### src/rtl/abs_encoder_tracker.sv
// abs_encoder_tracker
// Samples a parallel Gray-coded absolute encoder, debounces it, decodes it to
// a binary position and keeps a signed count of full turns across wrap-around.
// Accepted moves larger than MAX_STEP are treated as implausible jumps and
// raise a sticky error instead of being counted as steps.
module abs_encoder_tracker #(
  parameter int WIDTH         = 8,
  parameter int STABLE_CYCLES = 16,
  parameter int MAX_STEP      = 2,
  parameter int TURN_W        = 16,
  parameter int REVERSE_BITS  = 1
) (
  input  logic              clk,
  input  logic              rst,
  input  logic [WIDTH-1:0]  enc_in,
  input  logic              clr_turns,
  input  logic              err_clr,
  output logic [WIDTH-1:0]  pos,
  output logic [TURN_W-1:0] turns,
  output logic              pos_valid,
  output logic              step_pulse,
  output logic              dir,
  output logic              jump_err
);

  localparam int CNT_W = (STABLE_CYCLES > 2) ? $clog2(STABLE_CYCLES) : 1;
  localparam logic [CNT_W-1:0] CNT_MAX    = CNT_W'(STABLE_CYCLES - 1);
  localparam logic [WIDTH:0]   MAX_STEP_W = (WIDTH+1)'(MAX_STEP);

  typedef enum logic {
    ST_INIT  = 1'b0,
    ST_TRACK = 1'b1
  } state_t;

  state_t state_reg, state_next;

  logic [WIDTH-1:0]  sync1_reg, sync2_reg;
  logic [WIDTH-1:0]  code;
  logic [WIDTH-1:0]  cand_reg;
  logic [CNT_W-1:0]  cnt_reg;
  logic [WIDTH-1:0]  stable_reg;
  logic [WIDTH-1:0]  new_pos;
  logic [WIDTH-1:0]  delta;
  logic [WIDTH-1:0]  mag;
  logic              delta_neg;
  logic              step_ok;
  logic              wrap_up;
  logic              wrap_down;
  logic              accept;
  logic              do_acquire;
  logic              do_step;
  logic              do_jump;

  logic [WIDTH-1:0]  pos_reg;
  logic [TURN_W-1:0] turns_reg;
  logic              pos_valid_reg;
  logic              step_pulse_reg;
  logic              dir_reg;
  logic              jump_err_reg;

  // Two-stage synchroniser for the asynchronous contact inputs
  always_ff @(posedge clk or posedge rst) begin
    if (rst) begin
      sync1_reg <= '0;
      sync2_reg <= '0;
    end else begin
      sync1_reg <= enc_in;
      sync2_reg <= sync1_reg;
    end
  end

  // Put the Gray MSB at the top regardless of harness wiring order
  generate
    if (REVERSE_BITS != 0) begin : g_rev
      for (genvar gi = 0; gi < WIDTH; gi++) begin : g_bit
        assign code[gi] = sync2_reg[WIDTH-1-gi];
      end
    end else begin : g_fwd
      assign code = sync2_reg;
    end
  endgenerate

  // Debounce: restart the hold count whenever the synced code moves
  always_ff @(posedge clk or posedge rst) begin
    if (rst) begin
      cand_reg <= '0;
      cnt_reg  <= '0;
    end else if (code != cand_reg) begin
      cand_reg <= code;
      cnt_reg  <= '0;
    end else if (cnt_reg != CNT_MAX) begin
      cnt_reg <= cnt_reg + CNT_W'(1);
    end
  end

  // A held candidate is accepted once, unless it is the first one after reset
  assign accept = (cnt_reg == CNT_MAX) &&
                  ((state_reg == ST_INIT) || (cand_reg != stable_reg));

  // Remember the last accepted code so a settled value is not re-accepted
  always_ff @(posedge clk or posedge rst) begin
    if (rst) begin
      stable_reg <= '0;
    end else if (accept) begin
      stable_reg <= cand_reg;
    end
  end

  // Gray to binary: each binary bit is the XOR of all Gray bits at or above it
  generate
    for (genvar gi = 0; gi < WIDTH; gi++) begin : g_dec
      assign new_pos[gi] = ^cand_reg[WIDTH-1:gi];
    end
  endgenerate

  // Signed modular distance from the current position to the candidate
  assign delta     = new_pos - pos_reg;
  assign delta_neg = delta[WIDTH-1];
  assign mag       = delta_neg ? (-delta) : delta;
  assign step_ok   = (mag != '0) && ({1'b0, mag} <= MAX_STEP_W);
  assign wrap_up   = !delta_neg && (new_pos < pos_reg);
  assign wrap_down = delta_neg && (new_pos > pos_reg);

  // FSM state register
  always_ff @(posedge clk or posedge rst) begin
    if (rst) begin
      state_reg <= ST_INIT;
    end else begin
      state_reg <= state_next;
    end
  end

  // FSM next state: leave INIT on the first accepted code, then stay tracking
  always_comb begin
    state_next = state_reg;
    case (state_reg)
      ST_INIT:  if (accept) state_next = ST_TRACK;
      ST_TRACK: state_next = ST_TRACK;
      default:  state_next = ST_INIT;
    endcase
  end

  // FSM outputs: classify each accept as acquisition, legal step or jump
  always_comb begin
    do_acquire = 1'b0;
    do_step    = 1'b0;
    do_jump    = 1'b0;
    case (state_reg)
      ST_INIT:  do_acquire = accept;
      ST_TRACK: begin
        do_step = accept && step_ok;
        do_jump = accept && !step_ok;
      end
      default: ;
    endcase
  end

  // Position, direction and step strobe follow the classified accept
  always_ff @(posedge clk or posedge rst) begin
    if (rst) begin
      pos_reg        <= '0;
      pos_valid_reg  <= 1'b0;
      step_pulse_reg <= 1'b0;
      dir_reg        <= 1'b0;
    end else begin
      step_pulse_reg <= do_step;
      if (do_acquire || do_step || do_jump) pos_reg <= new_pos;
      if (do_acquire) pos_valid_reg <= 1'b1;
      if (do_step) dir_reg <= !delta_neg;
    end
  end

  // Turn counter wraps freely; an explicit clear beats a same-cycle wrap
  always_ff @(posedge clk or posedge rst) begin
    if (rst) begin
      turns_reg <= '0;
    end else if (clr_turns) begin
      turns_reg <= '0;
    end else if (do_step && wrap_up) begin
      turns_reg <= turns_reg + TURN_W'(1);
    end else if (do_step && wrap_down) begin
      turns_reg <= turns_reg - TURN_W'(1);
    end
  end

  // Sticky jump flag; a new jump beats a same-cycle clear
  always_ff @(posedge clk or posedge rst) begin
    if (rst) begin
      jump_err_reg <= 1'b0;
    end else if (do_jump) begin
      jump_err_reg <= 1'b1;
    end else if (err_clr) begin
      jump_err_reg <= 1'b0;
    end
  end

  assign pos        = pos_reg;
  assign turns      = turns_reg;
  assign pos_valid  = pos_valid_reg;
  assign step_pulse = step_pulse_reg;
  assign dir        = dir_reg;
  assign jump_err   = jump_err_reg;

endmodule

### config.mk
export PLATFORM = ihp-sg13g2
export DESIGN_NAME = abs_encoder_tracker
export DESIGN_NICKNAME = d
export VERILOG_FILES = /design/src/rtl/abs_encoder_tracker.sv
export SDC_FILE = /design/constraint.sdc
export NUM_CORES = 1
export LEC_CHECK = 0
export ABC_AREA = 1
export BUFFER_PORTS_ARGS = -buffer_cell sg13g2_buf_1
export CAP_MARGIN = 20
export CORE_MARGIN = 30
export CORE_UTILIZATION = 50
export CTS_CLUSTER_DIAMETER = 30
export DETAILED_ROUTE_END_ITERATION = 10
export PLACE_DENSITY = 0.73
export SLEW_MARGIN = 20
export SYNTH_ARGS = -nofsm -noshare
export SYNTH_HDL_FRONTEND = slang
export SYNTH_SLANG_ARGS = --single-unit
### constraint.sdc
create_clock -name clk -period 6.8 [get_ports clk]
set_clock_uncertainty 0.2 [all_clocks]
set_input_delay 1.02 -clock clk [delete_from_list [all_inputs] [get_ports clk]]
set_output_delay 1.02 -clock clk [all_outputs]
set_load 0.05 [all_outputs]
==> flow_summary.json, run 1 <==
{
  "drive_gt1_frac": 0.114,
  "synthFlopType": "dfrbpq_1",
  "num_antenna_cells": 0,
  "reg2reg_slack_ns": 3.00,
  "p_total_mw": 0.959,
  "gr-total-overflow": 0,
  "drt_wl_total_microns": 10600,
  "setup_tns_ns": 0,
  "maxSlewViolCount": 0,
  "postCtsSetupRepairBufs": 0,
  "drtIter0Drc": 89,
  "drt_first_pass_iters": 4,
  "startpoint_type": "register",
  "yosysWarningCount": 1,
  "nets": 498,
  "fin_cells": 484,
  "drc_errors": 0,
  "antenna_found_initial": 0,
  "largest_reg_flops": 16,
  "critPathRequiredTime_ns": 6.81,
  "critPathMaxStageDelay_ns": 0.29,
  "synth_cells": 418,
  "status": "finished with violations",
  "worst_slew_pin_slew_ns": 0.319,
  "coreArea_sq_um": 12400,
  "gr-usage-all-layers": 0.0487,
  "whs_path_depth": 0,
  "die-area_sq_um": 30100,
  "worstHoldPathType": "reg2reg",
  "grt_pass1_wl_microns": 16900,
  "tap_cells": 0,
  "row_count": 29,
  "pre_cts_ws_ns": 3.03,
  "synth.distinct_cells": 31,
  "clock_sinks": 64,
  "die_w_microns": 173,
  "vias": 2749,
  "final_util": 0.582,
  "rsz0062_at_grt": "false",
  "setup_ws_ns": 3.00,
  "placed_area_sq_um": 6680,
  "clk_path_buf_depth": 2,
  "min_to": "cand_reg[0]",
  "insertion_delay_ns": 0.33,
  "cap_violations": 0,
  "cpMostUsedCell": "nand2_2",
  "root_buffer": "buf_4",
  "fin_hold_ws_ns": 0.0145,
  "max_freq_mhz": 263,
  "ir_worst_vdd_mv": 1.40,
  "via_per_inst": 5.68,
  "crit_fanout": 8,
  "design_area_sq_um": 7200,
  "finalHoldViolCount": 0,
  "netlist_area_sq_um": 6440,
  "reg2reg_depth": 40,
  "ant_nets": 0,
  "dp.cells": 459,
  "final_cell_mix": "73 x nand2_1, 64 x dfrbpq_1, 57 x buf_1",
  "ys_seq_area_frac": 0.487,
  "syn_nets": 430,
  "htreeDepth": 4,
  "gp_congestion": 0.496,
  "die_h_microns": 173,
  "grt_pass1_vias": 2722,
  "final_common_cell": "nand2_1",
  "ios": 40,
  "report.final.setup_viol": 0,
  "cp.arrival_ns": 3.82,
  "synthToLayoutAreaGrowth_pct": 11.9,
  "synth_seq_cells": 64,
  "fin_crit_sh": 0.559,
  "cts_tree": "done",
  "fanout_violations": 1,
  "slew_headroom": 0.873,
  "syn_avg_cell_area_sq_um": 15.4,
  "io_buffer_count": 39,
  "min_period_ns": 3.80,
  "grt_max_degree": 17,
  "hp-start": "sync2_reg[7]",
  "power_density_nw_per_um2": 133,
  "r2r_start": "cand_reg[7]",
  "wl_per_cell_microns": 21.9,
  "clkTransAtPathRegs_ns": 0.03,
  "power.leakage_nw": 363,
  "violations": "fanout limit",
  "hpwlAfterDp_microns": 8270,
  "cp-end-kind": "register",
  "cts_made_buffers": 17,
  "setup.worst_path.class": "reg2reg",
  "slowest_stage": "nor3_2",
  "r2r_end": "turns[14]",
  "initial_core_util": 0.520
}
-- final cells by class --
type | count | area (sq um)
Multi-Input combinational cell | 292 | 2860
Clock buffer | 17 | 392
Sequential cell | 64 | 3140
Timing Repair Buffer | 65 | 544
Fill cell | 673 | 5170
Inverter | 46 | 267
-- cells by family (layout without fill, tap and decap cells) --
group           after synthesis  after routing  share of synthesized area
xor+xnor                     44             44                     0.0992
simple gates                185            185                      0.246
buf+inv                      62            128                     0.0682
compound gates               59             59                     0.0880
flops                        64             64                      0.487
mux                           4              4                     0.0113
-- power by group --
part           internal, mW  switching [mW]
combinational        0.0553          0.0878
clock                 0.177          0.0989
sequential            0.526          0.0141
-- routing by layer --
metal | up-vias | part of all wire | routed length, microns | track usage
Metal5 | - | 0 | 0 | 0
Metal4 | 0 | 0.027 | 288 | 0
Metal3 | 53 | 0.44 | 4630 | 0.0743
Metal2 | 1191 | 0.54 | 5690 | 0.126
Metal1 | 1505 | - | - | -
-- synth_stat cells, types with 5 or more instances --
cell | n | area (sq um)
nand2_1 | 73 | 530
dfrbpq_1 | 64 | 3140
o21ai_1 | 43 | 390
inv_1 | 41 | 223
nor2_1 | 33 | 240
xnor2_1 | 28 | 406
nand3_1 | 24 | 218
nand2_2 | 19 | 207
xor2_1 | 16 | 232
buf_1 | 12 | 87.1
a21oi_1 | 8 | 72.6
nand2b_1 | 6 | 54.4
nor2b_1 | 6 | 54.4
a21o_1 | 5 | 63.5
-- critical path: cells and delay by family (launching register included) --
| kind | cells | cell delay (ns) |
|---|---|---|
| XOR/XNOR | 1 | 0.13 |
| AO/OA/AOI/OAI | 4 | 0.49 |
| buffers and inverters | 4 | 0.26 |
| flip-flops | 1 | 0.27 |
| AND/OR/NAND/NOR | 31 | 2.34 |
-- what timing repair did --
item / CTS / global route
setup endpoints to repair: 0 / 0
endpoints found under the hold margin: 4 / 4
hold buffers: 4 / 4
gates resized for setup: 0 / 0
-- worst max-delay path by stage --
stage | cells after the start | end | slack, ns | startpoint
floorplan | 41 | turns[14] | 3.53 | cand_reg[7]
global placement | 40 | turns[14] | 3.20 | cand_reg[7]
detailed placement | 40 | turns[14] | 3.03 | cand_reg[7]
CTS | 40 | turns[14] | 3.00 | cand_reg[7]
global route | 40 | turns[14] | 2.57 | cand_reg[7]
finish | 40 | turns[14] | 3.00 | cand_reg[7]
No activity file was read; power rests on OpenSTA's default activity.
==> run 2: changes to the inputs <==
--- a/config.mk
+++ b/config.mk
@@ -5,14 +5,14 @@
 export SDC_FILE = /design/constraint.sdc
 export NUM_CORES = 1
 export LEC_CHECK = 0
-export ABC_AREA = 1
+export ABC_AREA = 0
 export BUFFER_PORTS_ARGS = -buffer_cell sg13g2_buf_1
 export CAP_MARGIN = 20
 export CORE_MARGIN = 30
 export CORE_UTILIZATION = 50
 export CTS_CLUSTER_DIAMETER = 30
 export DETAILED_ROUTE_END_ITERATION = 10
-export PLACE_DENSITY = 0.73
+export PLACE_DENSITY = 0.75
 export SLEW_MARGIN = 20
 export SYNTH_ARGS = -nofsm -noshare
 export SYNTH_HDL_FRONTEND = slang
==> constraint.sdc (replaced) <==
create_clock -name clk -period 3.2 [get_ports clk]
set_clock_uncertainty 0.2 [all_clocks]
set_input_delay 0.48 -clock clk [delete_from_list [all_inputs] [get_ports clk]]
set_output_delay 0.48 -clock clk [all_outputs]
set_load 0.05 [all_outputs]
==> run 2 against run 1 <==
Die area increased by 4.6%. Critical path depth decreased by 24. Critical endpoint is now turns[13]. Sequential share of layout area down 2.7 points. The run still ends with fanout limit unresolved. Largest power group unchanged. Design area increased by 6.5%. Largest cell class is now multi-input gates.
==> flow_summary.json, run 2 <==
{
  "whs_path_depth": 0,
  "multiInputGateArea_sq_um": 3230,
  "synth_compound_area_frac": 0.121,
  "tap_cells": 0,
  "synthMuxAreaShare": 0.0748,
  "wl_per_cell_microns": 24.1,
  "slew_headroom": 0.853,
  "root_buffer": "buf_4",
  "yosys.area_share.simple": 0.192,
  "grt_max_degree": 17,
  "ant_nets": 0,
  "status": "finished with violations",
  "rsz0062_at_grt": "false",
  "cts_made_buffers": 17,
  "crit_path_start": "cand_reg[4]",
  "final_cell_mix": "70 x buf_1, 64 x dfrbpq_1, 31 x o21ai_1",
  "clk_path_buf_depth": 2,
  "violations": "fanout limit",
  "synth.distinct_cells": 33,
  "synth_comb_area_leader": "simple AND/OR/NAND/NOR gates",
  "synth_top_area_cell": "dfrbpq_1",
  "syn_avg_cell_area_sq_um": 17.1,
  "setup_tns_ns": 0,
  "ios": 40,
  "fin_cells": 475,
  "worst_slew_pin_slew_ns": 0.368,
  "crit_fanout": 5,
  "power_frac_seq": 0.589,
  "clock_sinks": 64,
  "vias": 2984,
  "hpwlAfterDp_microns": 8760,
  "fanout_violations": 1,
  "die_h_microns": 177,
  "cp.arrival_ns": 2.97,
  "p_int_mw": 1.54,
  "synth_area_leaders": "dfrbpq_1 45%, mux2_1 6.3%, xnor2_1 5.1%",
  "worstHoldPathType": "reg2reg",
  "insertion_delay_ns": 0.33,
  "antenna_found_initial": 0,
  "pwr-share-clk": 0.317,
  "cts_tree": "done",
  "fin_hold_ws_ns": 0.00914,
  "via_per_inst": 6.28,
  "synth-xor-area-share": 0.0821,
  "netSwitchingPower_mw": 0.320,
  "seq_area_sq_um": 3140,
  "cp-end-kind": "register",
  "largest_reg_flops": 16,
  "syn_nets": 416,
  "power_frac_comb": 0.094,
  "io_buffer_count": 39,
  "gr-total-overflow": 0,
  "drc_errors": 0,
  "initial_core_util": 0.519,
  "htreeDepth": 4,
  "critPathBufInv": 3,
  "die-area_sq_um": 31500,
  "finalHoldViolCount": 0,
  "synthToLayoutAreaGrowth_pct": 11.2,
  "cp_top_family": "simple AND/OR/NAND/NOR gates",
  "grt_pass1_wl_microns": 18400,
  "fin_crit_sh": 0.927,
  "report.final.setup_viol": 0,
  "synth_seq_cells": 64,
  "dp.cells": 442,
  "setup.worst_path.class": "reg2reg",
  "num_antenna_cells": 0,
  "switching_share": 0.172,
  "power_density_nw_per_um2": 242,
  "power.leakage_nw": 394,
  "nets": 489,
  "drt_first_pass_iters": 4,
  "row_count": 30,
  "min_period_ns": 2.97,
  "netlist_area_sq_um": 6890,
  "synth_cells": 404,
  "cap_violations": 0,
  "drive_gt1_frac": 0.0905,
  "critPathRequiredTime_ns": 3.20,
  "startpoint_type": "register",
  "post-synth-top-count-cell": "dfrbpq_1",
  "gr-usage-all-layers": 0.0508,
  "drtIter0Drc": 158,
  "ir_worst_vdd_mv": 3.19,
  "fill_cells": 714,
  "drt_wl_total_microns": 11500,
  "yosysTopAreaCellShare": 0.455,
  "hp-start": "sync2_reg[6]",
  "ys_seq_area_frac": 0.455,
  "final_common_cell": "buf_1",
  "maxSlewViolCount": 0,
  "r2r_start": "cand_reg[4]",
  "r2r_end": "turns[13]",
  "p_total_mw": 1.86,
  "slowest_stage": "a221oi_1",
  "final_util": 0.577,
  "die_w_microns": 177,
  "coreArea_sq_um": 13300,
  "min_to": "cand_reg[1]",
  "grt_pass1_vias": 2961,
  "post_cts_resized": 0,
  "reg2reg_slack_ns": 0.23,
  "clkTransAtPathRegs_ns": 0.03,
  "synthFlopType": "dfrbpq_1",
  "critPathMaxStageDelay_ns": 0.25,
  "yosysWarningCount": 1,
  "synth_commonest_cells": "64 x dfrbpq_1, 31 x o21ai_1, 26 x a21oi_1",
  "max_freq_mhz": 337,
  "path_cells": "xor2_1, xnor2_1, buf_1, a21oi_1, nand3_1, nand3b_1, a221oi_1, or3_1, nand2_2, or4_1, a221oi_1, buf_2, buf_2, mux2_1, or3_1, a21oi_1",
  "reg2reg_depth": 16,
  "gp_congestion": 0.478
}
[run 2: per-stage QoR]
step                setup WS (ns)  area [sq um]
detailed placement         0.0484          7040
floorplan                   0.163          6890
global route               0.0133          7670
global placement            0.182          7040
CTS                        0.0308          7560
finish                      0.233          7670
[run 2: cell families after synthesis]
| logic type | Yosys count |
|---|---|
| and+or+nand+nor | 138 |
| AOI/OAI and AO/OA | 80 |
| DFF | 64 |
| buffers and inverters | 55 |
| xor gates and xnor gates | 39 |
| muxes | 28 |
[run 2: cell type report]
cell class,count,share of cell area
inverter,19,0.0137
multi-input combinational,285,0.422
clock buffer,17,0.0511
sequential,64,0.409
timing repair buffer,90,0.105
[run 2: worst register-to-register path, stage by stage (launching register included)]
cell      delay (ns)
dfrbpq_1        0.23
xor2_1          0.19
xnor2_1         0.15
buf_1           0.17
a21oi_1         0.09
nand3_1         0.06
nand3b_1        0.17
a221oi_1        0.25
or3_1           0.19
nand2_2         0.09
or4_1           0.24
a221oi_1        0.15
buf_2           0.14
buf_2           0.12
mux2_1          0.18
or3_1           0.14
a21oi_1         0.07
[run 2: worst max path at each step]
stage | cells past startpoint | endpoint
after floorplan | 17 | turns[6]
after global placement | 15 | turns[14]
after detailed placement | 14 | turns[9]
after CTS | 14 | turns[13]
after global routing | 17 | turns[8]
final | 16 | turns[13]
[run 2: metal layers]
metal | vias to the layer above | wire [microns] | global-route usage
Metal5 | - | 0 | 0
Metal4 | 0 | 311 | 0
Metal3 | 69 | 4740 | 0.0750
Metal2 | 1330 | 6410 | 0.135
Metal1 | 1585 | - | -
[run 2: power by group through the flow]
| stage | registers, mW | logic [mW] | clock network, mW |
|---|---|---|---|
| floorplan | 1.10 | 0.129 | 0 |
| global placement | 1.10 | 0.154 | 0 |
| detailed placement | 1.10 | 0.161 | 0 |
| CTS | 1.09 | 0.167 | 0.602 |
| global route | 1.09 | 0.191 | 0.631 |
| finish | 1.09 | 0.174 | 0.589 |
[run 2: what timing repair did]
action / CTS / global route
endpoints found under the setup margin: 0 / 16
hold buffers: 8 / 4
hold endpoints to repair: 8 / 4
setup buffers: 0 / 4
==> run 3: changes to the inputs <==
--- a/config.mk
+++ b/config.mk
@@ -12,7 +12,7 @@
 export CORE_UTILIZATION = 50
 export CTS_CLUSTER_DIAMETER = 30
 export DETAILED_ROUTE_END_ITERATION = 10
-export PLACE_DENSITY = 0.75
+export PLACE_DENSITY = 0.73
 export SLEW_MARGIN = 20
 export SYNTH_ARGS = -nofsm -noshare
 export SYNTH_HDL_FRONTEND = slang
==> constraint.sdc (replaced) <==
create_clock -name clk -period 2.85 [get_ports clk]
set_clock_uncertainty 0.2 [all_clocks]
set_input_delay 0.4275 -clock clk [delete_from_list [all_inputs] [get_ports clk]]
set_output_delay 0.4275 -clock clk [all_outputs]
set_load 0.05 [all_outputs]
==> run 3 against run 2 <==
Critical endpoint is now turns[4]. First-iteration DRC count down 7.0%. Global-route usage down 0.097 points. Clock power is 13% higher. The run still ends with fanout limit unresolved.
==> flow_summary.json, run 3 (synthesized netlist as in run 2, its figures left out) <==
{
  "status": "finished with violations",
  "violations": "fanout limit",
  "path_cells": "xor2_1, xnor2_1, buf_2, a21oi_2, nand3_1, nand3b_1, a221oi_1, or3_1, buf_2, a21o_1, a22oi_1, a221oi_1, buf_2, buf_8, mux2_2, or3_1, a21oi_2",
  "ios": 40,
  "drc_errors": 0,
  "cts_made_buffers": 17,
  "p_total_mw": 2.10,
  "finalHoldViolCount": 0,
  "row_count": 30,
  "clkTransAtPathRegs_ns": 0.03,
  "drt_wl_total_microns": 11600,
  "grtUsagemetal3": 0.0728,
  "gp_congestion": 0.488,
  "ir_worst_vdd_mv": 5.09,
  "critPathBufInv": 4,
  "cp-end-kind": "register",
  "min_period_ns": 2.74,
  "grt_pass1_vias": 2872,
  "drtIter0Drc": 147,
  "drt_first_pass_iters": 4,
  "worst_slew_pin_slew_ns": 0.256,
  "final_cell_mix": "87 x buf_1, 61 x dfrbpq_1, 31 x o21ai_1",
  "max_freq_mhz": 365,
  "fanout_violations": 1,
  "initial_core_util": 0.519,
  "worstHoldPathType": "reg2reg",
  "slew_headroom": 0.898,
  "grt_pass1_wl_microns": 17900,
  "gr-total-overflow": 0,
  "use_metal4": 0,
  "cpMostUsedCell": "buf_2",
  "slowest_stage": "a221oi_1",
  "r2r_start": "cand_reg[4]",
  "gr-usage-metal2": 0.133,
  "setup_tns_ns": 0,
  "rsz0062_at_grt": "true",
  "num_antenna_cells": 0,
  "startpoint_type": "register",
  "wl_per_cell_microns": 23.2,
  "report.final.setup_viol": 0,
  "grt.busiest_layer": "Metal2",
  "tap_cells": 0,
  "critPathMaxStageDelay_ns": 0.25,
  "die-area_sq_um": 31500,
  "r2r_end": "turns[4]",
  "io_buffer_count": 39,
  "gr-usage-all-layers": 0.0499,
  "hp-start": "sync2_reg[5]",
  "ant_nets": 0,
  "crit_fanout": 7,
  "maxSlewViolCount": 0,
  "via_per_inst": 5.98,
  "nets": 515,
  "root_buffer": "buf_4",
  "htreeDepth": 4,
  "power_density_nw_per_um2": 265,
  "cap_violations": 0,
  "setup.worst_path.class": "reg2reg",
  "largest_reg_flops": 16,
  "whs_path_depth": 0,
  "cts_tree": "done",
  "grt_max_degree": 17,
  "fin_crit_sh": 0.962,
  "die_h_microns": 177,
  "critPathRequiredTime_ns": 2.85,
  "min_to": "cand_reg[2]",
  "final_common_cell": "buf_1",
  "clock_sinks": 64,
  "coreArea_sq_um": 13300,
  "insertion_delay_ns": 0.33,
  "hpwlAfterDp_microns": 8640,
  "cp.arrival_ns": 2.74,
  "power.leakage_nw": 386,
  "reg2reg_slack_ns": 0.11,
  "vias": 2997,
  "antenna_found_initial": 0,
  "drive_gt1_frac": 0.106,
  "reg2reg_depth": 17,
  "die_w_microns": 177,
  "synthToLayoutAreaGrowth_pct": 15.0,
  "clk_path_buf_depth": 2,
  "cp_top_family": "compound AO/OA/AOI/OAI gates"
}
-- run 3: cell count changes in the layout (fill, tap and decap cells not counted) --
| cell | before | now |
|---|---|---|
| buf_1 | 70 | 87 |
| buf_2 | 5 | 9 |
| dlygate4sd3_1 | 12 | 16 |
| dfrbpq_1 | 64 | 61 |
| dfrbpq_2 | 0 | 3 |
| a21oi_1 | 26 | 25 |
| a21oi_2 | 12 | 13 |
| buf_4 | 3 | 4 |
| nor4_1 | 3 | 2 |
| nor4_2 | 0 | 1 |
-- run 3: where the power goes --
| part | switching (mW) | internal [mW] |
|---|---|---|
| Clock | 0.241 | 0.422 |
| Sequential | 0.00698 | 1.22 |
| Combinational | 0.117 | 0.0950 |
-- run 3: what timing repair did --
action,4_1_cts,5_1_grt
hold buffers,16,0
endpoints found under the hold margin,16,0
pin swaps,1,10
endpoints found under the setup margin,14,16
setup buffers,1,14
resized for setup,0,16
-- run 3: how the worst max path moves through the flow --
stage                start   endpoint  slack, ns  cells past startpoint
2_1_floorplan  cand_reg[7]   turns[6]      -0.15                     17
4_1_cts        cand_reg[6]  turns[13]       0.03                     16
5_1_grt        cand_reg[4]   turns[4]      -0.09                     17
6_report       cand_reg[4]   turns[4]       0.11                     17
3_3_place_gp   cand_reg[6]   turns[9]      -0.01                     15
3_5_place_dp   cand_reg[6]   turns[6]      -0.05                     15
-- run 3: worst register-to-register path, delay by kind of cell (launching register included) --
| family | cells | stage delay (ns) |
|---|---|---|
| compound gates | 6 | 0.73 |
| xor+xnor | 2 | 0.30 |
| buf+inv | 4 | 0.47 |
| simple gates | 4 | 0.54 |
| mux | 1 | 0.19 |
| flops | 1 | 0.19 |
-- run 3: stage by stage --
| stage | hold slack (ns) | utilization | setup WS, ns | std cells | area, sq um |
|---|---|---|---|---|---|
| after global placement | -0.0161 | 0.536 | -0.0126 | 453 | 7110 |
| after floorplan | -0.0164 | - | -0.154 | 404 | 6890 |
| after global routing | 0.0273 | 0.597 | -0.0891 | 501 | 7930 |
| after CTS | 0.0172 | 0.586 | 0.0326 | 487 | 7780 |
| final | 0.0133 | 0.597 | 0.107 | 501 | 7930 |
| after detailed placement | -0.0158 | 0.536 | -0.0545 | 453 | 7110 |
-- run 3: area by class of cell --
type | count | area [sq um]
sequential | 64 | 3140
timing repair buffer | 116 | 1040
clock buffer | 17 | 392
fill | 681 | 5350
multi-input combinational | 285 | 3250
inverter | 19 | 105
-- run 3: metal layers --
layer	part of all wire	wire length, microns
Metal5	0	0
Metal4	0.017	194
Metal3	0.40	4630
Metal2	0.58	6790
